This run uses the IHP SG13G2 PDK with a modified .lib file. The gates' delay, capacitance and power values were changed, so the results differ from those of the original IHP SG13G2. The other PDK files (.lef, .gds, wire RC) are unchanged.

**src/rtl/tank_game_pkg.sv**
```systemverilog
// tank_game_pkg: shared state, key and winner encodings for the tank game turn logic.
package tank_game_pkg;
  typedef enum logic [2:0] {IDLE, P1_AIM, P2_AIM, FLIGHT, SETTLE, OVER} turn_state_t;
  typedef enum logic [1:0] {WIN_NONE = 2'b00, WIN_T1 = 2'b01, WIN_T2 = 2'b10, WIN_DRAW = 2'b11} winner_t;
  localparam logic [7:0] KEY_A = 8'h04;
  localparam logic [7:0] KEY_D = 8'h07;
  localparam logic [7:0] KEY_SPACE = 8'h2C;
  localparam logic [7:0] KEY_START = 8'h28;
endpackage

```
**src/rtl/key_edge_detect.sv**
```systemverilog
// key_edge_detect: one-frame press pulses for SPACE and START from the raw keycode.
module key_edge_detect
  import tank_game_pkg::*;
(
  input  logic       frame_clk,
  input  logic       Reset_n,
  input  logic [7:0] keycode,
  output logic       space_pe,
  output logic       start_pe
);
  logic [7:0] prev;
  always_ff @(posedge frame_clk or negedge Reset_n)
    if (!Reset_n) prev <= 8'h00;
    else prev <= keycode;
  assign space_pe = keycode == KEY_SPACE && prev != KEY_SPACE;
  assign start_pe = keycode == KEY_START && prev != KEY_START;
endmodule

```
**src/rtl/turn_manager.sv**
```systemverilog
// turn_manager: two-tank turn sequencer (aim, fire, flight, settle, game over).
// Optional aim-window timeout is enabled by defining TURN_TIMER_EN.
module turn_manager
  import tank_game_pkg::*;
#(
  parameter int MAX_HP = 3,
  parameter int SETTLE_FRAMES = 30,
  parameter int FLIGHT_MAX = 255,
  parameter int TURN_FRAMES = 240
) (
  input  logic       frame_clk,
  input  logic       Reset_n,
  input  logic [7:0] keycode,
  input  logic       bullet_done,
  input  logic       hit_tank1,
  input  logic       hit_tank2,
  output logic       player1flag,
  output logic       player2flag,
  output logic       fire_req,
  output logic       shooter,
  output logic [2:0] hp1,
  output logic [2:0] hp2,
  output logic [7:0] turn_timer,
  output logic       game_over,
  output logic [1:0] winner
);
  localparam logic [2:0] ST_IDLE = IDLE;
  localparam logic [2:0] ST_P1 = P1_AIM;
  localparam logic [2:0] ST_P2 = P2_AIM;
  localparam logic [2:0] ST_FLIGHT = FLIGHT;
  localparam logic [2:0] ST_SETTLE = SETTLE;
  localparam logic [2:0] ST_OVER = OVER;
  logic [2:0] state, n1, n2;
  logic [7:0] cnt;
  logic space_pe, start_pe, last_p2, in_aim, settle_done, going_aim, timeout;
  key_edge_detect u_keys (
    .frame_clk(frame_clk),
    .Reset_n(Reset_n),
    .keycode(keycode),
    .space_pe(space_pe),
    .start_pe(start_pe)
  );
  assign player1flag = state == ST_P1;
  assign player2flag = state == ST_P2;
  assign game_over = state == ST_OVER;
  assign in_aim = player1flag || player2flag;
  assign settle_done = state == ST_SETTLE && cnt == 8'(SETTLE_FRAMES - 1);
  assign going_aim = ((state == ST_IDLE || state == ST_OVER) && start_pe) || settle_done;
  assign n1 = hp1 - 3'(hit_tank1 && hp1 != 3'd0);
  assign n2 = hp2 - 3'(hit_tank2 && hp2 != 3'd0);
`ifdef TURN_TIMER_EN
  logic [7:0] tt;
  always_ff @(posedge frame_clk or negedge Reset_n)
    if (!Reset_n) tt <= 8'd0;
    else tt <= going_aim ? 8'(TURN_FRAMES) : (in_aim && !space_pe && tt != 8'd0) ? tt - 8'd1 : 8'd0;
  assign turn_timer = tt;
  assign timeout = tt == 8'd0;
`else
  assign turn_timer = 8'd0;
  assign timeout = 1'b0;
`endif
  // cnt is shared by flight and settle; it restarts from 0 on every state change
  always_ff @(posedge frame_clk or negedge Reset_n)
    if (!Reset_n) begin
      state <= ST_IDLE;
      cnt <= 8'd0;
      fire_req <= 1'b0;
      shooter <= 1'b0;
      last_p2 <= 1'b0;
      hp1 <= 3'(MAX_HP);
      hp2 <= 3'(MAX_HP);
      winner <= WIN_NONE;
    end else begin
      fire_req <= 1'b0;
      cnt <= going_aim ? 8'd0 : cnt + 8'd1;
      case (state)
        ST_IDLE: if (start_pe) state <= ST_P1;
        ST_P1, ST_P2:
          if (space_pe) begin
            state <= ST_FLIGHT;
            fire_req <= 1'b1;
            shooter <= state == ST_P2;
            last_p2 <= state == ST_P2;
            cnt <= 8'd0;
          end else if (timeout) begin
            state <= ST_SETTLE;
            last_p2 <= state == ST_P2;
            cnt <= 8'd0;
          end
        ST_FLIGHT:
          if (bullet_done) begin
            hp1 <= n1;
            hp2 <= n2;
            cnt <= 8'd0;
            state <= (n1 == 3'd0 || n2 == 3'd0) ? ST_OVER : ST_SETTLE;
            winner <= (n1 == 3'd0 && n2 == 3'd0) ? WIN_DRAW : n1 == 3'd0 ? WIN_T2 : n2 == 3'd0 ? WIN_T1 : WIN_NONE;
          end else if (cnt == 8'(FLIGHT_MAX)) begin
            state <= ST_SETTLE;
            cnt <= 8'd0;
          end
        ST_SETTLE: if (settle_done) state <= last_p2 ? ST_P1 : ST_P2;
        ST_OVER:
          if (start_pe) begin
            hp1 <= 3'(MAX_HP);
            hp2 <= 3'(MAX_HP);
            winner <= WIN_NONE;
            state <= ST_P1;
          end
        default: state <= ST_IDLE;
      endcase
    end
endmodule

```
**config.mk**
```make
export PLATFORM = ihp-sg13g2
export DESIGN_NAME = turn_manager
export DESIGN_NICKNAME = d
export VERILOG_FILES = /design/src/rtl/tank_game_pkg.sv /design/src/rtl/key_edge_detect.sv /design/src/rtl/turn_manager.sv
export SDC_FILE = /design/constraint.sdc
export NUM_CORES = 1
export LEC_CHECK = 0
export ABC_AREA = 1
export BUFFER_PORTS_ARGS = -buffer_cell sg13g2_buf_2
export CORE_MARGIN = 25
export CORE_UTILIZATION = 49
export DETAILED_ROUTE_END_ITERATION = 8
export LIB_FILES = /design/modified/sg13g2_stdcell_typ_1p20V_25C.lib
export PLACE_DENSITY = 0.78
export SETUP_SLACK_MARGIN = 0.05
export SLEW_MARGIN = 20
export SYNTH_ARGS = -nofsm -noshare
export SYNTH_HDL_FRONTEND = slang
export SYNTH_SLANG_ARGS = --single-unit
```
**constraint.sdc**
```tcl
create_clock -name frame_clk -period 1.3 [get_ports frame_clk]
set_input_delay 0.195 -clock frame_clk [delete_from_list [all_inputs] [get_ports frame_clk]]
set_output_delay 0.195 -clock frame_clk [all_outputs]
set_load 0.05 [all_outputs]
```
**ihp-sg13g2_excerpts/config.mk**
```make
# From ihp-sg13g2/config.mk (excerpt)
# A value set with ?= is a default, which the design's own settings replace.
export DONT_USE_CELLS += \
sg13g2_lgcp_1 \
sg13g2_sighold \
sg13g2_slgcp_1 \
sg13g2_dfrbp_2
export CORE_MARGIN ?= 17.5
export PLACE_DENSITY ?= 0.65
export MIN_ROUTING_LAYER    ?= Metal2
export MAX_ROUTING_LAYER    ?= Metal5
```
**ihp-sg13g2_excerpts/tech.lef**
```lef
# From ihp-sg13g2/lef/sg13g2_tech.lef (excerpt)
LAYER Metal1
  TYPE ROUTING ;
  DIRECTION HORIZONTAL ;
  PITCH 0.42 ;
  WIDTH 0.16 ;
END Metal1
LAYER Metal2
  TYPE ROUTING ;
  DIRECTION VERTICAL ;
  PITCH 0.48 ;
  WIDTH 0.20 ;
END Metal2
LAYER Metal3
  TYPE ROUTING ;
  DIRECTION HORIZONTAL ;
  PITCH 0.42 ;
  WIDTH 0.20 ;
END Metal3
LAYER Metal4
  TYPE ROUTING ;
  DIRECTION VERTICAL ;
  PITCH 0.48 ;
  WIDTH 0.20 ;
END Metal4
LAYER Metal5
  TYPE ROUTING ;
  DIRECTION HORIZONTAL ;
  PITCH 0.42 ;
  WIDTH 0.20 ;
END Metal5
# From ihp-sg13g2/lef/sg13g2_stdcell.lef (excerpt)
SITE CoreSite
  CLASS CORE ;
  SIZE 0.48 BY 3.78 ;
END CoreSite
```
**ihp-sg13g2_excerpts/setRC.tcl**
```tcl
# From ihp-sg13g2/setRC.tcl (excerpt)
# kohm/um and pF/um, for estimates until the routed wires are extracted.
set_layer_rc -layer Metal2 -resistance 2.53519E-03 -capacitance 1.69121E-04
set_layer_rc -layer Metal3 -resistance 1.54329E-03 -capacitance 1.82832E-04
set_layer_rc -layer Metal4 -resistance 6.31424E-04 -capacitance 1.66454E-04
set_layer_rc -layer Metal5 -resistance 6.84051E-04 -capacitance 8.57431E-05
set_wire_rc -signal -resistance 2.07259E-03 -capacitance 1.73072E-04
set_wire_rc -clock -resistance 2.48603E-03 -capacitance 1.44812E-04
```
**ihp-sg13g2_excerpts/modified/cells.lib**
```liberty
/* modified .lib: these are not the original PDK's values */
/* Excerpt of the modified library that the flow read. Cells: for some kinds of gate, the type with
   the most total area after synthesis of run 1. It also covers part of the worst setup path after
   synthesis of run 1. Some of that path's arcs have their delay table, with only the index points
   near the path's slews and loads. Further tables are examples, with their first few index points
   only. Everything else is left out. */
/* /design/modified/sg13g2_stdcell_typ_1p20V_25C.lib (modified) */
library (sg13g2_stdcell_typ_1p20V_25C) {
  delay_model : table_lookup;
  capacitive_load_unit (1,pf);
  leakage_power_unit : "1pW";
  time_unit : "1ns";
  voltage_unit : "1V";
  nom_voltage : 1.2;
  power_lut_template (POWER_7x7ds1) {
    variable_1 : input_transition_time;
    variable_2 : total_output_net_capacitance;
  }
  lu_table_template (TIMING_DELAY_7x7ds1) {
    variable_1 : input_net_transition;
    variable_2 : total_output_net_capacitance;
  }
  power_lut_template (passive_POWER_7x1ds1) {
    variable_1 : input_transition_time;
  }
  cell (sg13g2_a22oi_1) {
    area : 10.8486;
    cell_leakage_power : 254.123;
    pin (Y) {
      direction : "output";
      function : "!((A1*A2)+(B1*B2))";
      timing () {
        related_pin : "A1";
        timing_sense : negative_unate;
        timing_type : combinational;
        cell_rise (TIMING_DELAY_7x7ds1) {
          index_1 ("0.0186, 0.0966");
          index_2 ("0.001, 0.0234, 0.039");
          values ( \
            "0.0648904, 0.22266, 0.330889", \
            "0.0984336, 0.262627, 0.371304" \
          );
        }
      }
    }
    pin (A1) {
      direction : "input";
      capacitance : 0.0030105;
      rise_capacitance : 0.00298815;
      fall_capacitance : 0.00303285;
    }
    pin (A2) {
      direction : "input";
      capacitance : 0.00300282;
      rise_capacitance : 0.00305265;
      fall_capacitance : 0.002953;
    }
    pin (B1) {
      direction : "input";
      capacitance : 0.00294673;
      rise_capacitance : 0.0030798;
      fall_capacitance : 0.00281368;
    }
    pin (B2) {
      direction : "input";
      capacitance : 0.00292493;
      rise_capacitance : 0.00298643;
      fall_capacitance : 0.00286344;
    }
  }
  cell (sg13g2_and2_1) {
    area : 9.072;
    cell_leakage_power : 331.64;
    pin (X) {
      direction : "output";
      function : "(A*B)";
      timing () {
        related_pin : "A";
        timing_sense : positive_unate;
        timing_type : combinational;
        cell_rise (TIMING_DELAY_7x7ds1) {
          index_1 ("0.0186, 0.0966, 0.174");
          index_2 ("0.001, 0.0234, 0.039");
          values ( \
            "0.0987833, 0.201272, 0.26639", \
            "0.146746, 0.250685, 0.315689", \
            "0.17822, 0.283391, 0.348732" \
          );
        }
      }
    }
    pin (A) {
      direction : "input";
      capacitance : 0.00266969;
      rise_capacitance : 0.00267159;
      fall_capacitance : 0.00266778;
    }
    pin (B) {
      direction : "input";
      capacitance : 0.00266293;
      rise_capacitance : 0.00271897;
      fall_capacitance : 0.00260688;
    }
  }
  cell (sg13g2_buf_1) {
    area : 7.2576;
    cell_leakage_power : 262.554;
    pin (X) {
      direction : "output";
      function : "A";
      timing () {
        related_pin : "A";
        timing_sense : positive_unate;
        timing_type : combinational;
        cell_rise (TIMING_DELAY_7x7ds1) {
          index_1 ("0.0186, 0.0966");
          index_2 ("0.001, 0.0234");
          values ( \
            "0.0626231, 0.145297", \
            "0.104548, 0.188027" \
          );
        }
      }
    }
    pin (A) {
      direction : "input";
      capacitance : 0.00248973;
      rise_capacitance : 0.002522;
      fall_capacitance : 0.00245746;
    }
  }
  cell (sg13g2_dfrbpq_1) {
    area : 48.9888;
    cell_leakage_power : 1301.82;
    pin (Q) {
      direction : "output";
      function : "IQ";
      timing () {
        related_pin : "CLK";
        timing_sense : non_unate;
        timing_type : rising_edge;
        cell_rise (TIMING_DELAY_7x7ds1) {
          index_1 ("0.0186, 0.0966, 0.174");
          index_2 ("0.0234, 0.039");
          values ( \
            "0.274729, 0.328441", \
            "0.32203, 0.375886", \
            "0.35371, 0.407552" \
          );
        }
      }
    }
    pin (CLK) {
      direction : "input";
      capacitance : 0.00373907;
      rise_capacitance : 0.00400862;
      fall_capacitance : 0.00342459;
      internal_power () {
        rise_power (passive_POWER_7x1ds1) {
          index_1 ("0.0186, 0.0966");
          values ( \
            "0.0104945, 0.0101275" \
          );
        }
      }
    }
    pin (D) {
      direction : "input";
      capacitance : 0.00191649;
      rise_capacitance : 0.00190287;
      fall_capacitance : 0.00193012;
    }
    pin (RESET_B) {
      direction : "input";
      capacitance : 0.00686699;
      rise_capacitance : 0.0068804;
      fall_capacitance : 0.00685581;
    }
    ff (IQ,IQN) {
      clear : "RESET_B'";
      clocked_on : "CLK";
      next_state : "D";
    }
  }
  cell (sg13g2_inv_1) {
    area : 5.4432;
    cell_leakage_power : 112.776;
    pin (Y) {
      direction : "output";
      function : "!(A)";
      timing () {
        related_pin : "A";
        timing_sense : negative_unate;
        timing_type : combinational;
        cell_fall (TIMING_DELAY_7x7ds1) {
          index_1 ("0.0966, 0.174");
          index_2 ("0.001, 0.0234, 0.039");
          values ( \
            "0.0503989, 0.14967, 0.197462", \
            "0.0640166, 0.192907, 0.249138" \
          );
        }
      }
      internal_power () {
        related_pin : "A";
        rise_power (POWER_7x7ds1) {
          index_1 ("0.0186, 0.0966, 0.174");
          index_2 ("0.001, 0.0234, 0.039");
          values ( \
            "0.0013969, 0.00179633, 0.00179084", \
            "0.00139649, 0.00157398, 0.00164451", \
            "0.00156529, 0.00152274, 0.00156534" \
          );
        }
      }
    }
    pin (A) {
      direction : "input";
      capacitance : 0.00387106;
      rise_capacitance : 0.00394092;
      fall_capacitance : 0.00380121;
    }
  }
  cell (sg13g2_mux2_1) {
    area : 18.144;
    cell_leakage_power : 509.922;
    pin (X) {
      direction : "output";
      function : "(!S*A0)+(S*A1)";
      timing () {
        related_pin : "A0";
        timing_sense : positive_unate;
        timing_type : combinational;
        cell_rise (TIMING_DELAY_7x7ds1) {
          index_1 ("0.0186, 0.0966");
          index_2 ("0.001, 0.0234");
          values ( \
            "0.0707639, 0.134018", \
            "0.102573, 0.166126" \
          );
        }
      }
    }
    pin (A0) {
      direction : "input";
      capacitance : 0.00294738;
      rise_capacitance : 0.00299239;
      fall_capacitance : 0.00290236;
    }
    pin (A1) {
      direction : "input";
      capacitance : 0.00305769;
      rise_capacitance : 0.00310251;
      fall_capacitance : 0.00301286;
    }
    pin (S) {
      direction : "input";
      capacitance : 0.00535333;
      rise_capacitance : 0.00540239;
      fall_capacitance : 0.00530427;
    }
  }
  cell (sg13g2_nand2_1) {
    area : 7.2576;
    cell_leakage_power : 123.493;
    pin (Y) {
      direction : "output";
      function : "!(A*B)";
      timing () {
        related_pin : "A";
        timing_sense : negative_unate;
        timing_type : combinational;
        cell_rise (TIMING_DELAY_7x7ds1) {
          index_1 ("0.0186, 0.0966");
          index_2 ("0.001, 0.0234");
          values ( \
            "0.0363488, 0.138976", \
            "0.069929, 0.207221" \
          );
        }
      }
    }
    pin (A) {
      direction : "input";
      capacitance : 0.00328996;
      rise_capacitance : 0.00333751;
      fall_capacitance : 0.00324241;
    }
    pin (B) {
      direction : "input";
      capacitance : 0.00339506;
      rise_capacitance : 0.00352947;
      fall_capacitance : 0.00326063;
    }
  }
  cell (sg13g2_nor2_1) {
    area : 7.2576;
    pin (Y) {
      direction : "output";
      function : "!(A+B)";
      timing () {
        related_pin : "B";
        timing_sense : negative_unate;
        timing_type : combinational;
        cell_fall (TIMING_DELAY_7x7ds1) {
          index_1 ("0.3294, 0.6408, 1.263");
          index_2 ("0.001, 0.0234");
          values ( \
            "0.0757561, 0.226115", \
            "0.0960561, 0.308864", \
            "0.119922, 0.422847" \
          );
        }
      }
    }
    pin (A) {
      direction : "input";
      capacitance : 0.00340556;
      rise_capacitance : 0.00337364;
      fall_capacitance : 0.00343748;
    }
    pin (B) {
      direction : "input";
      capacitance : 0.00326935;
      rise_capacitance : 0.0033519;
      fall_capacitance : 0.00318678;
    }
  }
  cell (sg13g2_nor2_2) {
    area : 10.8864;
    pin (Y) {
      direction : "output";
      function : "!(A+B)";
      timing () {
        related_pin : "A";
        timing_sense : negative_unate;
        timing_type : combinational;
        cell_rise (TIMING_DELAY_7x7ds1) {
          index_1 ("0.0966, 0.174, 0.3294");
          index_2 ("0.001, 0.0234");
          values ( \
            "0.0690009, 0.150588", \
            "0.0820494, 0.176803", \
            "0.0975054, 0.218331" \
          );
        }
      }
    }
    pin (A) {
      direction : "input";
      capacitance : 0.00649972;
      rise_capacitance : 0.00644851;
      fall_capacitance : 0.00655092;
    }
    pin (B) {
      direction : "input";
      capacitance : 0.00627684;
      rise_capacitance : 0.00644125;
      fall_capacitance : 0.00611241;
    }
  }
  cell (sg13g2_nor3_1) {
    area : 9.072;
    cell_leakage_power : 225.349;
    pin (Y) {
      direction : "output";
      function : "!(A+B+C)";
      timing () {
        related_pin : "C";
        timing_sense : negative_unate;
        timing_type : combinational;
        cell_rise (TIMING_DELAY_7x7ds1) {
          index_1 ("0.0186, 0.0966, 0.174");
          index_2 ("0.001, 0.0234, 0.039, 0.0648");
          values ( \
            "0.060467, 0.281493, 0.431769, 0.679885", \
            "0.0879208, 0.313852, 0.464717, 0.713514", \
            "0.106037, 0.347212, 0.497732, 0.746776" \
          );
        }
      }
      internal_power () {
        related_pin : "C";
        rise_power (POWER_7x7ds1) {
          index_1 ("0.0186, 0.0966, 0.174");
          index_2 ("0.001, 0.0234, 0.039");
          values ( \
            "0.00457357, 0.00507666, 0.00506675", \
            "0.00436572, 0.00474635, 0.00476957", \
            "0.00454704, 0.00466049, 0.00468461" \
          );
        }
      }
    }
    pin (A) {
      direction : "input";
      capacitance : 0.0033723;
      rise_capacitance : 0.00332655;
      fall_capacitance : 0.00341804;
    }
    pin (B) {
      direction : "input";
      capacitance : 0.00338493;
      rise_capacitance : 0.00337417;
      fall_capacitance : 0.00339571;
    }
    pin (C) {
      direction : "input";
      capacitance : 0.00324661;
      rise_capacitance : 0.00333332;
      fall_capacitance : 0.0031599;
    }
  }
  cell (sg13g2_nor4_2) {
    area : 21.7728;
    pin (Y) {
      direction : "output";
      function : "!(A+B+C+D)";
      timing () {
        related_pin : "D";
        timing_sense : negative_unate;
        timing_type : combinational;
        cell_fall (TIMING_DELAY_7x7ds1) {
          index_1 ("0.0966, 0.174");
          index_2 ("0.001, 0.0468");
          values ( \
            "0.0520091, 0.135244", \
            "0.0655956, 0.173845" \
          );
        }
      }
    }
    pin (A) {
      direction : "input";
      capacitance : 0.00644995;
      rise_capacitance : 0.00637543;
      fall_capacitance : 0.00652445;
    }
    pin (B) {
      direction : "input";
      capacitance : 0.00640322;
      rise_capacitance : 0.00638379;
      fall_capacitance : 0.00642264;
    }
    pin (C) {
      direction : "input";
      capacitance : 0.00635271;
      rise_capacitance : 0.00638417;
      fall_capacitance : 0.00632125;
    }
    pin (D) {
      direction : "input";
      capacitance : 0.00619805;
      rise_capacitance : 0.00640492;
      fall_capacitance : 0.00599117;
    }
  }
  cell (sg13g2_o21ai_1) {
    area : 9.072;
    cell_leakage_power : 346.994;
    pin (Y) {
      direction : "output";
      function : "!((A1+A2)*B1)";
      timing () {
        related_pin : "A1";
        timing_sense : negative_unate;
        timing_type : combinational;
        cell_rise (TIMING_DELAY_7x7ds1) {
          index_1 ("0.0186, 0.0966");
          index_2 ("0.001, 0.0234, 0.039");
          values ( \
            "0.0735256, 0.24599, 0.364082", \
            "0.104883, 0.281635, 0.400039" \
          );
        }
      }
    }
    pin (A1) {
      direction : "input";
      capacitance : 0.00333783;
      rise_capacitance : 0.00342954;
      fall_capacitance : 0.00324613;
    }
    pin (A2) {
      direction : "input";
      capacitance : 0.00330719;
      rise_capacitance : 0.00349226;
      fall_capacitance : 0.00312212;
    }
    pin (B1) {
      direction : "input";
      capacitance : 0.00317753;
      rise_capacitance : 0.00326662;
      fall_capacitance : 0.00308844;
    }
  }
  cell (sg13g2_tielo) {
    area : 7.2576;
    cell_leakage_power : 93.1353;
    pin (L_LO) {
      direction : "output";
      function : "0";
    }
  }
  cell (sg13g2_xnor2_1) {
    area : 14.5152;
    cell_leakage_power : 516.133;
    pin (Y) {
      direction : "output";
      function : "!(A^B)";
      timing () {
        related_pin : "A";
        timing_sense : non_unate;
        timing_type : combinational;
        cell_rise (TIMING_DELAY_7x7ds1) {
          index_1 ("0.0186, 0.0966, 0.174");
          index_2 ("0.001, 0.0234, 0.039");
          values ( \
            "0.0892096, 0.305721, 0.453209", \
            "0.134378, 0.358476, 0.506562", \
            "0.162437, 0.404042, 0.553407" \
          );
        }
      }
    }
    pin (A) {
      direction : "input";
      capacitance : 0.00668993;
      rise_capacitance : 0.00672943;
      fall_capacitance : 0.00665043;
    }
    pin (B) {
      direction : "input";
      capacitance : 0.00605509;
      rise_capacitance : 0.00608044;
      fall_capacitance : 0.00602974;
    }
  }
}
```
(results with the modified .lib)
# ---- Cells and area after synthesis of run 1, for the excerpt's cell types
# cell_type count area_um2
set synth_cells_by_type {}
lappend synth_cells_by_type {dfrbpq_1 29 1420.7}
lappend synth_cells_by_type {nor3_1 18 163.3}
lappend synth_cells_by_type {inv_1 27 147.0}
lappend synth_cells_by_type {nor2_1 19 137.9}
lappend synth_cells_by_type {nor2_2 7 76.2}
lappend synth_cells_by_type {o21ai_1 8 72.6}
lappend synth_cells_by_type {nand2_1 9 65.3}
lappend synth_cells_by_type {buf_1 8 58.1}
lappend synth_cells_by_type {a22oi_1 5 54.2}
lappend synth_cells_by_type {nor4_2 2 43.5}
lappend synth_cells_by_type {xnor2_1 3 43.5}
lappend synth_cells_by_type {mux2_1 1 18.1}
lappend synth_cells_by_type {and2_1 1 9.1}
lappend synth_cells_by_type {tielo 1 7.3}
lappend synth_cells_by_type {{types not in the excerpt (12)} 37 408.2}
lappend synth_cells_by_type {{all cells} 175 2725.0}

# ---- Cell delays on the worst setup path before layout of run 1
# OpenSTA, ideal clock, no wires.
dict set report synth_path_start {
  kind {reg2reg}
  launch_clock_arrival_ns 0.0000
}
# cell_type pins edge_in_out input_transition_ns fanout load_pF cell_delay_ns
set synth_path_arcs {}
lappend synth_path_arcs {dfrbpq_1 {CLK to Q} {rise to rise} 0.0000 6 0.0240 0.2655}
lappend synth_path_arcs {inv_1 {A to Y} {rise to fall} 0.1308 2 0.0060 0.0814}
lappend synth_path_arcs {nor3_1 {C to Y} {fall to rise} 0.0571 3 0.0564 0.6161}
lappend synth_path_arcs {nor2_1 {B to Y} {rise to fall} 0.7940 3 0.0128 0.2260}
lappend synth_path_arcs {nor2_2 {A to Y} {fall to rise} 0.1882 4 0.0194 0.1632}
lappend synth_path_arcs {nor4_2 {D to Y} {rise to fall} 0.1248 8 0.0282 0.1117}
lappend synth_path_arcs {nor3_1 {C to Y} {fall to rise} 0.1014 1 0.0019 0.0982}
dict set report synth_capture {
  arrival_time_ns 1.5622
  required_ns 1.1304
  path_slack_ns -0.4318
}

(results with the modified .lib)
==> results of run 1 <==
## final timing paths
check,endpoint,slack (ns),cells past startpoint
max,state[2]$_DFFE_PN0P_,-0.16,7
min,u_keys.prev[3]$_DFF_PN0_,0.10,2
max reg2reg,state[2]$_DFFE_PN0P_,-0.16,7
min reg2reg,last_p2$_DFFE_PN0P_,0.42,1
max in group asynchronous,cnt[1]$_DFF_PN0_,0.70,2
min in group asynchronous,u_keys.prev[7]$_DFF_PN0_,0.21,1
## synth_stat cells, drive strengths merged (2+ instances only)
library cell  number  area share (%)
buf                8             2.1
xnor2              3             1.6
dfrbpq            29              52
nor2              26             7.9
a22oi              5             2.0
inv               32             7.0
nor3              24             9.6
a21oi              4             1.3
nand3              2            0.67
nor2b              9             3.4
nand2             14             4.4
o21ai              8             2.7
nor4               4             2.4
nand2b             2            0.67
## repair_timing
action | in CTS | in global routing
endpoints found under the setup margin | 22 | 23
hold endpoints to repair | 0 | 6
gates resized for setup | 19 | 16
hold buffers | 0 | 6
setup buffers | 10 | 11
pin swaps | 14 | 13
## per-layer routing
layer	GRT usage, %	vias up
Metal5	0	-
Metal2	11.7	619
Metal1	-	754
Metal4	0	2
Metal3	7.93	23
## cell families (layout without fill, tap and decap cells)
kind of cell	Yosys count	after routing	share of synthesized area (%)
XOR/XNOR	4	4	2.13
AND/OR/NAND/NOR	83	83	29.7
buffers and inverters	40	128	9.12
multiplexers	1	1	0.666
other	1	8	0.266
flip-flops	29	29	52.1
AO/OA/AOI/OAI	17	17	5.99
## sequential cells by signal, summed over array words and instances (netlist names)
signal / flops
hp1: 3
cnt: 8
u_keys.prev: 8
state: 3
hp2: 3
fire_req: 1
last_p2: 1
winner: 2
## area by class of cell
cell class              instances  share of cell area (%)
multi-input cells             105                    30.1
repair buffers                 80                    20.6
clock inverters                 3                   0.431
clock buffers                  13                    4.22
inverters                      32                    5.27
flip-flops and latches         29                    37.9
tie cells                       8                    1.53
## per-stage QoR
step           instances  TNS [ns]  setup slack (ns)  power, mW
4_1_cts              253     -1.44            -0.105       3.80
2_1_floorplan        182     -2.06            -0.148       2.48
5_1_grt              270     -3.81            -0.260       4.13
3_3_place_gp         227    -0.597           -0.0571       2.94
3_5_place_dp         227     -1.10            -0.121       2.96
6_report             270     -1.70            -0.159       3.94
## power groups by stage
stage                     Combinational [mW]  Clock [mW]  Sequential, mW
after floorplan                        0.804           0            1.68
after global placement                  1.35           0            1.59
after detailed placement                1.37           0            1.59
after CTS                               1.58       0.645            1.58
after global routing                    1.84       0.687            1.60
final                                   1.72       0.635            1.59
==> metrics.txt, run 1 <==
Worst Hold Class=input pin to flop; Post-Route Utilization=a little under three quarters; Post-DP HPWL=approximately 3900 µm; final hold slack=a little over 0.1 ns; clock power share=roughly 16%; CP Launch Type=flop; worst rel slew slack=between 80% and 90%; Clock Tree Buf Depth=2; failing checks=setup timing; Core ar.=between 5000 and 6000 µm²; drt total wl=roughly 5500 µm; largest net degree at the start of global routing=9; WP buf/inv=1; power density over the cells=approximately 1000 nW/µm²; Leakage=approximately 240 nW; DRC errors left=0; Root Buffer=buf_4; Worst Path Class, Setup=flop to flop; Die Ht=approximately 120 µm; Max Freq=about 0.69 GHz; register area=1430 µm²; Crit path max-delay family=simple AND/OR/NAND/NOR gates; post-DR wirelength/cell=slightly above 20 µm; vias in the first global route=1383; uppermost layer routed=Metal5; commonest non-fill, non-tap cell in the layout=buf_1; total grt overflow=0; Iter 0 DRT Violations=99; CP startpoint=cnt[6]$_DFF_PN0_; switching share of total power=about a third; reg-to-reg startpoint=cnt[6]$_DFF_PN0_; RSZ-0062 raised after global routing=yes; HP Start=keycode[3]; WL Metal3=~2400 µm; Final setup violation count=21; top_reg_cell synth=dfrbpq_1; initial core utilization=around half; IO buf count=25; max-fanout violation count=0; die area=about 16000 µm²; worst slew pin tran=roughly 0.28 ns; status=complete, but fails checks; dpl cell area=approximately 3200 µm²; Worst Skew=between 0.009 and 0.01 ns; Layout area overhead=38.9%; library cells used by synthesis=26; fillcell total=between 200 and 250; combinational group share of total power=between 40% and 50%; slack of the critical path=-0.159 ns; Ys Warns=1; Skew-Pair Late Insertion Delay=0.30 ns; CP max-delay cell=dfrbpq_1; Worst EP required=between 1 and 1.5 ns; Sequential Power Share=around 40%; fraction of layout instances using a drive strength above 1=between 30% and 40%; Tmin final=between 1 and 1.5 ns; first-pass GRT wire length=8160 µm; multi-input logic area=1140 µm²; initial antenna violation count=0; GRT Util Overall=4.81%; GPL Wtd Cong=approximately 0.52; P_int=between 2 and 3 mW; CTS tree=done; total of max-cap violations=0; Clk pin slew, worst setup/hold paths=around 0.060 ns; Seq cells post-synth=29; Post-DRT Antenna Nets=0; worst-path fanout max=4; crit share post-route=112%; TritonRoute pass-1 iters=4; n_diodes=0; commonest non-fill, non-tap cells in the layout=buf_1 (42), buf_2 (30), inv_1 (27), dfrbpq_1 (22), nor2_1 (15); Metal4 wire len=around 94 µm; Setup crit end kind=flop; CP peak stage delay=roughly 0.26 ns; syn_area_per_cell=~16 µm²; CTS sink count=29; Synth Cell Area=~2700 µm²; cts bufs inserted=9; Psw=1.33 mW; post-synthesis sequential area ratio=52.1%; Row Count=19; # Taps=0; Cell Chain, Critical Path=nor2_1 > nand3_1 > o21ai_1 > o21ai_1 > buf_1 > nor4_1 > nor2_1; Finished Cell Area=approximately 3800 µm²; Die X=125 µm; final hold violations=0; via count=1398; Final nets=between 200 and 300; H-tree levels=3; maximum vdd drop=between 15 and 20 mV; routed length on Metal2=~3000 µm; Syn Inst Count=~180; I/O pin cnt=34; crit path DAT=around 1.6 ns; vias per std cell=a little over 5; Final Max Slew Viols=0
No activity file was read; power rests on OpenSTA's default activity.
==> inputs of run 2 (changes only) <==
SYNTH_HIERARCHICAL = 1   (was default)
(results with the modified .lib)
==> run 2 against run 1 <==
The run still ends with setup timing unresolved. Die area unchanged. Hold slack lost 0.067 ns. First-iteration DRC count decreased by 26%. Critical path depth increased by 4. Non-clock buffer count shrank 4. Clock skew shrank 0.0042 ns. Sequential power barely moved. Sequential share of layout area fell by 0.33 points. Global-route usage rose by 0.28 points. Critical endpoint is now state[0]$_DFFE_PN0P_. Sequential cell count is the same. Maximum frequency up 0.84%. Highest routed layer unchanged. Register-to-register slack hardly changed.
==> metrics.txt, run 2 <==
vias per std cell=between 5 and 6; TritonRoute pass-1 iters=4; top_reg_cell synth=dfrbpq_1; commonest non-fill, non-tap cells in the layout=buf_1 (39), buf_2 (29), inv_1 (26), dfrbpq_1 (24), nor2_1 (22); via count=around 1400; Post-Route Utilization=71.8%; Leakage=about 240 nW; pre-CTS WS=-0.253 ns; WHS Path Cells=1; cts bufs inserted=9; worst reg2reg endpoint=state[0]$_DFFE_PN0P_; Final nets=between 200 and 300; Worst Hold Class=input pin to flop; final hold violations=0; Worst Path Class, Setup=flop to flop; Row Count=19; Max Freq=between 0.6 and 0.7 GHz; I/O pin cnt=34; initial antenna violation count=0; CTS sink count=29; final hold slack=roughly 0.034 ns; Core ar.=5310 µm²; largest net degree at the start of global routing=9; DP Cell Count=230; post-synthesis sequential area ratio=a little over half; die area=around 16000 µm²; worst-path fanout max=3; n_diodes=0; Worst EP required=~1.4 ns; Crit path max-delay family=simple AND/OR/NAND/NOR gates; area leader, netlist=dfrbpq_1; Die X=between 100 and 150 µm; Ys Warns=4; synth top area cells=dfrbpq_1 (52%), nor2_1 (8.0%), nor3_1 (5.7%); Hold Path End=u_keys/prev[2]$_DFF_PN0_; Root Buffer=buf_4; CTS tree=done; reg-to-reg startpoint=u_keys/prev[1]$_DFF_PN0_; GRT Util Overall=about 5%; Cell Chain, Critical Path=inv_2 > nand3_1 > buf_2 > nor3_2 > nor2_2 > nor2_2 > buf_1 > nor3_2 > nor2b_2 > nor2b_1 > nor2_1; Clk pin slew, worst setup/hold paths=roughly 0.06 ns; fraction of layout instances using a drive strength above 1=about two fifths; Post-DRT Antenna Nets=0; CP max-delay cell=dfrbpq_1; IO buf count=25; DRC errors left=0; initial core utilization=between 50% and 60%; Finished Cell Area=3810 µm²; WP depth=11; CP peak stage delay=0.25 ns; worst slew pin tran=0.216 ns; max-fanout violation count=0; reg-to-reg slack, setup=-0.15 ns; Finished Layout Cells=between 200 and 300; post-DR wirelength/cell=between 20 and 25 µm; status=complete, but fails checks; Post-DP HPWL=~4000 µm; GPL Wtd Cong=slightly above 0.5; drt total wl=between 5000 and 6000 µm; Worst Skew=about 0.0056 ns; WP buf/inv=3; Seq cells post-synth=29; syn_area_per_cell=around 15 µm²; Layout area overhead=39.8%; H-tree levels=3; reg2reg path depth=11; first-pass GRT wire length=~8500 µm; Synth Cell Area=2730 µm²; total of max-cap violations=0; crit share post-route=111%; HP Start=keycode[2]; library cells used by synthesis=23; most frequent cell after synthesis=nor2_1; Setup crit end kind=flop; post-synth top area share=52.1%; maximum vdd drop=14.3 mV; Skew-Pair Late Insertion Delay=approximately 0.30 ns; post-route total power=around 4.2 mW; failing checks=setup timing; Final setup violation count=22; total grt overflow=0; Final Max Slew Viols=0; Post-synth top cells=nor2_1 (30), dfrbpq_1 (29), inv_1 (28); TNS Setup=-1.89 ns; CP Launch Type=flop; Die Ht=between 100 and 150 µm; crit path DAT=between 1.5 and 2 ns; RSZ-0062 raised after global routing=yes; Tmin final=~1.4 ns; dpl cell area=between 3000 and 4000 µm²; commonest non-fill, non-tap cell in the layout=buf_1; Top Registers=cnt (8), u_keys/prev (8); vias in the first global route=1362; Syn Inst Count=181; Clock Tree Buf Depth=2; worst rel slew slack=between 90% and 100%; # Taps=0; power density over the cells=1100 nW/µm²; Iter 0 DRT Violations=73; slack of the critical path=-0.147 ns
run 2: cell types whose count changed after synthesis, moves of 2 or more:
cell	delta
nor2_1	+11
a21oi_1	+6
o21ai_1	-4
a22oi_1	-3
xnor2_1	-3
nor3_2	+2
nor4_1	-2
nor4_2	-2
run 2: cells by family after synthesis:
kind of cell | synth area share, %
AND/OR/NAND/NOR | 31.1
flip-flops | 52.1
other | 0.266
AO/OA/AOI/OAI | 5.99
buffers and inverters | 9.85
multiplexers | 0.666
run 2: timing repair:
| action | 4_1_cts | 5_1_grt |
|---|---|---|
| setup endpoints to repair | 22 | 23 |
| pin swaps | 10 | 10 |
| resized for setup | 24 | 14 |
| hold buffers | 0 | 5 |
| cloned | 0 | 0 |
| setup buffers | 12 | 8 |
| endpoints found under the hold margin | 0 | 5 |
run 2: final cells by class:
class | instances | area, µm²
Clock buffer | 13 | 160
Clock inverter | 3 | 16.3
Fill cell | 234 | 1500
Inverter | 33 | 205
Multi-Input combinational cell | 109 | 1160
Sequential cell | 29 | 1430
Tie cell | 8 | 58.1
Timing Repair Buffer | 76 | 786
run 2: how the worst max path moves through the flow:
stage	slack, ns	end	startpoint
3_3_place_gp	-0.21	state[0]$_DFFE_PN0P_	keycode[3]
2_1_floorplan	-0.13	cnt[1]$_DFF_PN0_	state[0]$_DFFE_PN0P_
4_1_cts	-0.07	cnt[2]$_DFF_PN0_	u_keys/prev[1]$_DFF_PN0_
5_1_grt	-0.24	state[0]$_DFFE_PN0P_	u_keys/prev[1]$_DFF_PN0_
6_report	-0.15	state[0]$_DFFE_PN0P_	u_keys/prev[1]$_DFF_PN0_
3_5_place_dp	-0.25	state[0]$_DFFE_PN0P_	keycode[3]
run 2: power breakdown:
part | total, mW | internal, mW | switching, mW
logic | 1.93 | 0.907 | 1.02
clock network | 0.639 | 0.362 | 0.277
registers | 1.61 | 1.46 | 0.147
run 2: metal layers:
layer	up-vias	GRT usage (%)	wire, µm	part of all wire [%]
Metal1	749	-	-	-
Metal2	600	14.2	3450	60
Metal3	32	7.06	2130	37
Metal4	4	0	113	2.0
Metal5	-	0	8	0.14
==> inputs of run 3 (changes only) <==
--- a/config.mk
+++ b/config.mk
@@ -14,2 +14,3 @@
 export PLACE_DENSITY = 0.78
+export REMOVE_ABC_BUFFERS = 1
 export SETUP_SLACK_MARGIN = 0.05
--- a/constraint.sdc
+++ b/constraint.sdc
@@ -3,2 +3,2 @@
 set_output_delay 0.195 -clock frame_clk [all_outputs]
-set_load 0.05 [all_outputs]
+set_load 0.01 [all_outputs]
(results with the modified .lib)
==> run 3 against run 2 <==
The flow still finishes with violations (setup timing). Die area is the same. Combinational power shrank 20%. Hold slack gained 0.0018 ns. Clock-buffer cell count shrank 4. Worst setup slack gained 0.015 ns. Sequential cell count is the same. Sequential power is essentially flat. Via count shrank 0.36%. Total power shrank 11%. Global-route usage shrank 0.21 points. Maximum frequency grew 1.1%. Critical endpoint is now cnt[2]$_DFF_PN0_.
==> metrics.txt, run 3 (synthesis gave the netlist of run 2 again) <==
first-pass GRT wire length=about 8300 µm; Clock Tree Buf Depth=2; worst slew pin tran=about 0.23 ns; Clk pin slew, worst setup/hold paths=about 0.050 ns; die area=around 16000 µm²; largest net degree at the start of global routing=9; GPL Wtd Cong=between 0.5 and 0.6; fraction of layout instances using a drive strength above 1=approximately 39%; Skew-Pair Late Insertion Delay=approximately 0.3 ns; switching share of total power=roughly 30%; reg-to-reg startpoint=u_keys/prev[5]$_DFF_PN0_; worst reg2reg endpoint=cnt[2]$_DFF_PN0_; Die Ht=125 µm; CTS tree=done; maximum vdd drop=11.6 mV; clock power share=15.4%; RSZ-0062 raised after global routing=yes; HP Start=keycode[2]; Layout area overhead=34.4%; power density over the cells=roughly 1000 nW/µm²; Worst EP required=around 1.4 ns; TNS Setup=-1.85 ns; Root Buffer=buf_4; WHS Path Cells=1; crit share post-route=110%; combinational group share of total power=roughly two fifths; fillcell total=about 250; Die X=around 120 µm; P_int=2.58 mW; failing checks=setup timing; commonest non-fill, non-tap cells in the layout=buf_2 (34), buf_1 (31), inv_1 (26), dfrbpq_1 (26), nor2_1 (21); max-fanout violation count=0; vias per std cell=5.21; via count=roughly 1400; reg-to-reg slack, setup=-0.13 ns; register area=approximately 1400 µm²; status=complete, but fails checks; Worst Hold Class=input pin to flop; total of max-cap violations=0; commonest non-fill, non-tap cell in the layout=buf_2; Iter 0 DRT Violations=57; worst-path fanout max=8; Core ar.=~5300 µm²; final hold violations=0; Max Freq=0.699 GHz; Top Registers=cnt (8), u_keys/prev (8); n_diodes=0; DRC errors left=0; Final nets=between 200 and 300; Hold Path End=u_keys/prev[2]$_DFF_PN0_; IO buf count=25; Psw=1.13 mW; Finished Cell Area=about 3700 µm²; total grt overflow=0; GRT Util Overall=roughly 5%; slack of the critical path=-0.131 ns; drt total wl=5470 µm; final hold slack=between 0.03 and 0.04 ns; TritonRoute pass-1 iters=4; Post-Route Utilization=69.0%; Post-DP HPWL=a little under 4000 µm; worst rel slew slack=about nine tenths; # Taps=0; reg2reg path depth=9; initial core utilization=roughly half; dpl cell area=~3200 µm²; post-DR wirelength/cell=20.6 µm; I/O pin cnt=34; multi-input logic area=approximately 1100 µm²; Post-DRT Antenna Nets=0; crit path DAT=between 1.5 and 2 ns; Finished Layout Cells=about 270; Worst Path Class, Setup=flop to flop; Leakage=roughly 240 nW; initial antenna violation count=0; Tmin final=1.43 ns; Sequential Power Share=between 40% and 50%; cts bufs inserted=9; Final Max Slew Viols=0; CP Launch Type=flop; H-tree levels=3; DP Cell Count=235; Row Count=19; Final setup violation count=18; CTS sink count=29; vias in the first global route=about 1400; Worst Skew=between 0.006 and 0.007 ns; Setup crit end kind=flop
run 3: worst max-delay path, cell delays in order (launching register included):
cell and delay [ns]:
dfrbpq_1 0.24, nand3_1 0.15, buf_1 0.15, nor3_2 0.13
nor2_2 0.08, nor2_2 0.10, nor3_1 0.06, or2_1 0.16
buf_8 0.13, nor3_2 0.07
run 3: per-layer routing:
metal	vias to the layer above	wire [µm]	track usage (%)
Metal5	-	0	0
Metal4	0	184	0.178
Metal3	43	2110	7.43
Metal2	599	3170	12.5
Metal1	738	-	-
run 3: cell type report:
| cell class | count | share of cell area [%] |
|---|---|---|
| clock inverter | 3 | 0.446 |
| sequential | 29 | 38.9 |
| clock buffer | 9 | 3.57 |
| timing repair buffer | 74 | 19.2 |
| inverter | 33 | 5.60 |
| multi-input combinational | 109 | 30.7 |
| tie | 8 | 1.58 |
run 3: per-stage QoR:
step	power [mW]	worst slack, ns
floorplan	2.37	-0.0337
global placement	2.87	-0.195
detailed placement	2.89	-0.233
CTS	3.63	-0.103
global route	3.92	-0.247
finish	3.70	-0.131
run 3: worst max-delay path by stage:
stage,slack [ns],from,cells past startpoint,to
6_report,-0.13,u_keys/prev[5]$_DFF_PN0_,9,cnt[2]$_DFF_PN0_
5_1_grt,-0.25,u_keys/prev[1]$_DFF_PN0_,9,hp1[0]$_DFFE_PN1P_
4_1_cts,-0.10,state[2]$_DFFE_PN0P_,5,game_over
3_5_place_dp,-0.23,keycode[5],12,state[0]$_DFFE_PN0P_
3_3_place_gp,-0.19,keycode[3],12,state[1]$_DFFE_PN0P_
2_1_floorplan,-0.03,state[1]$_DFFE_PN0P_,5,cnt[4]$_DFF_PN0_
run 3: repair_timing:
item / in CTS / in global routing
hold buffers: 0 / 6
pin swaps: 7 / 12
resized for setup: 23 / 15
hold endpoints to repair: 0 / 6
setup buffers: 8 / 4
endpoints found under the setup margin: 22 / 22
run 3: power by group through the flow:
stage / Clock, mW / Sequential [mW] / Combinational [mW]
after floorplan: 0 / 1.60 / 0.770
after global placement: 0 / 1.60 / 1.27
after detailed placement: 0 / 1.61 / 1.29
after CTS: 0.580 / 1.60 / 1.45
after global routing: 0.628 / 1.61 / 1.68
final: 0.571 / 1.60 / 1.54
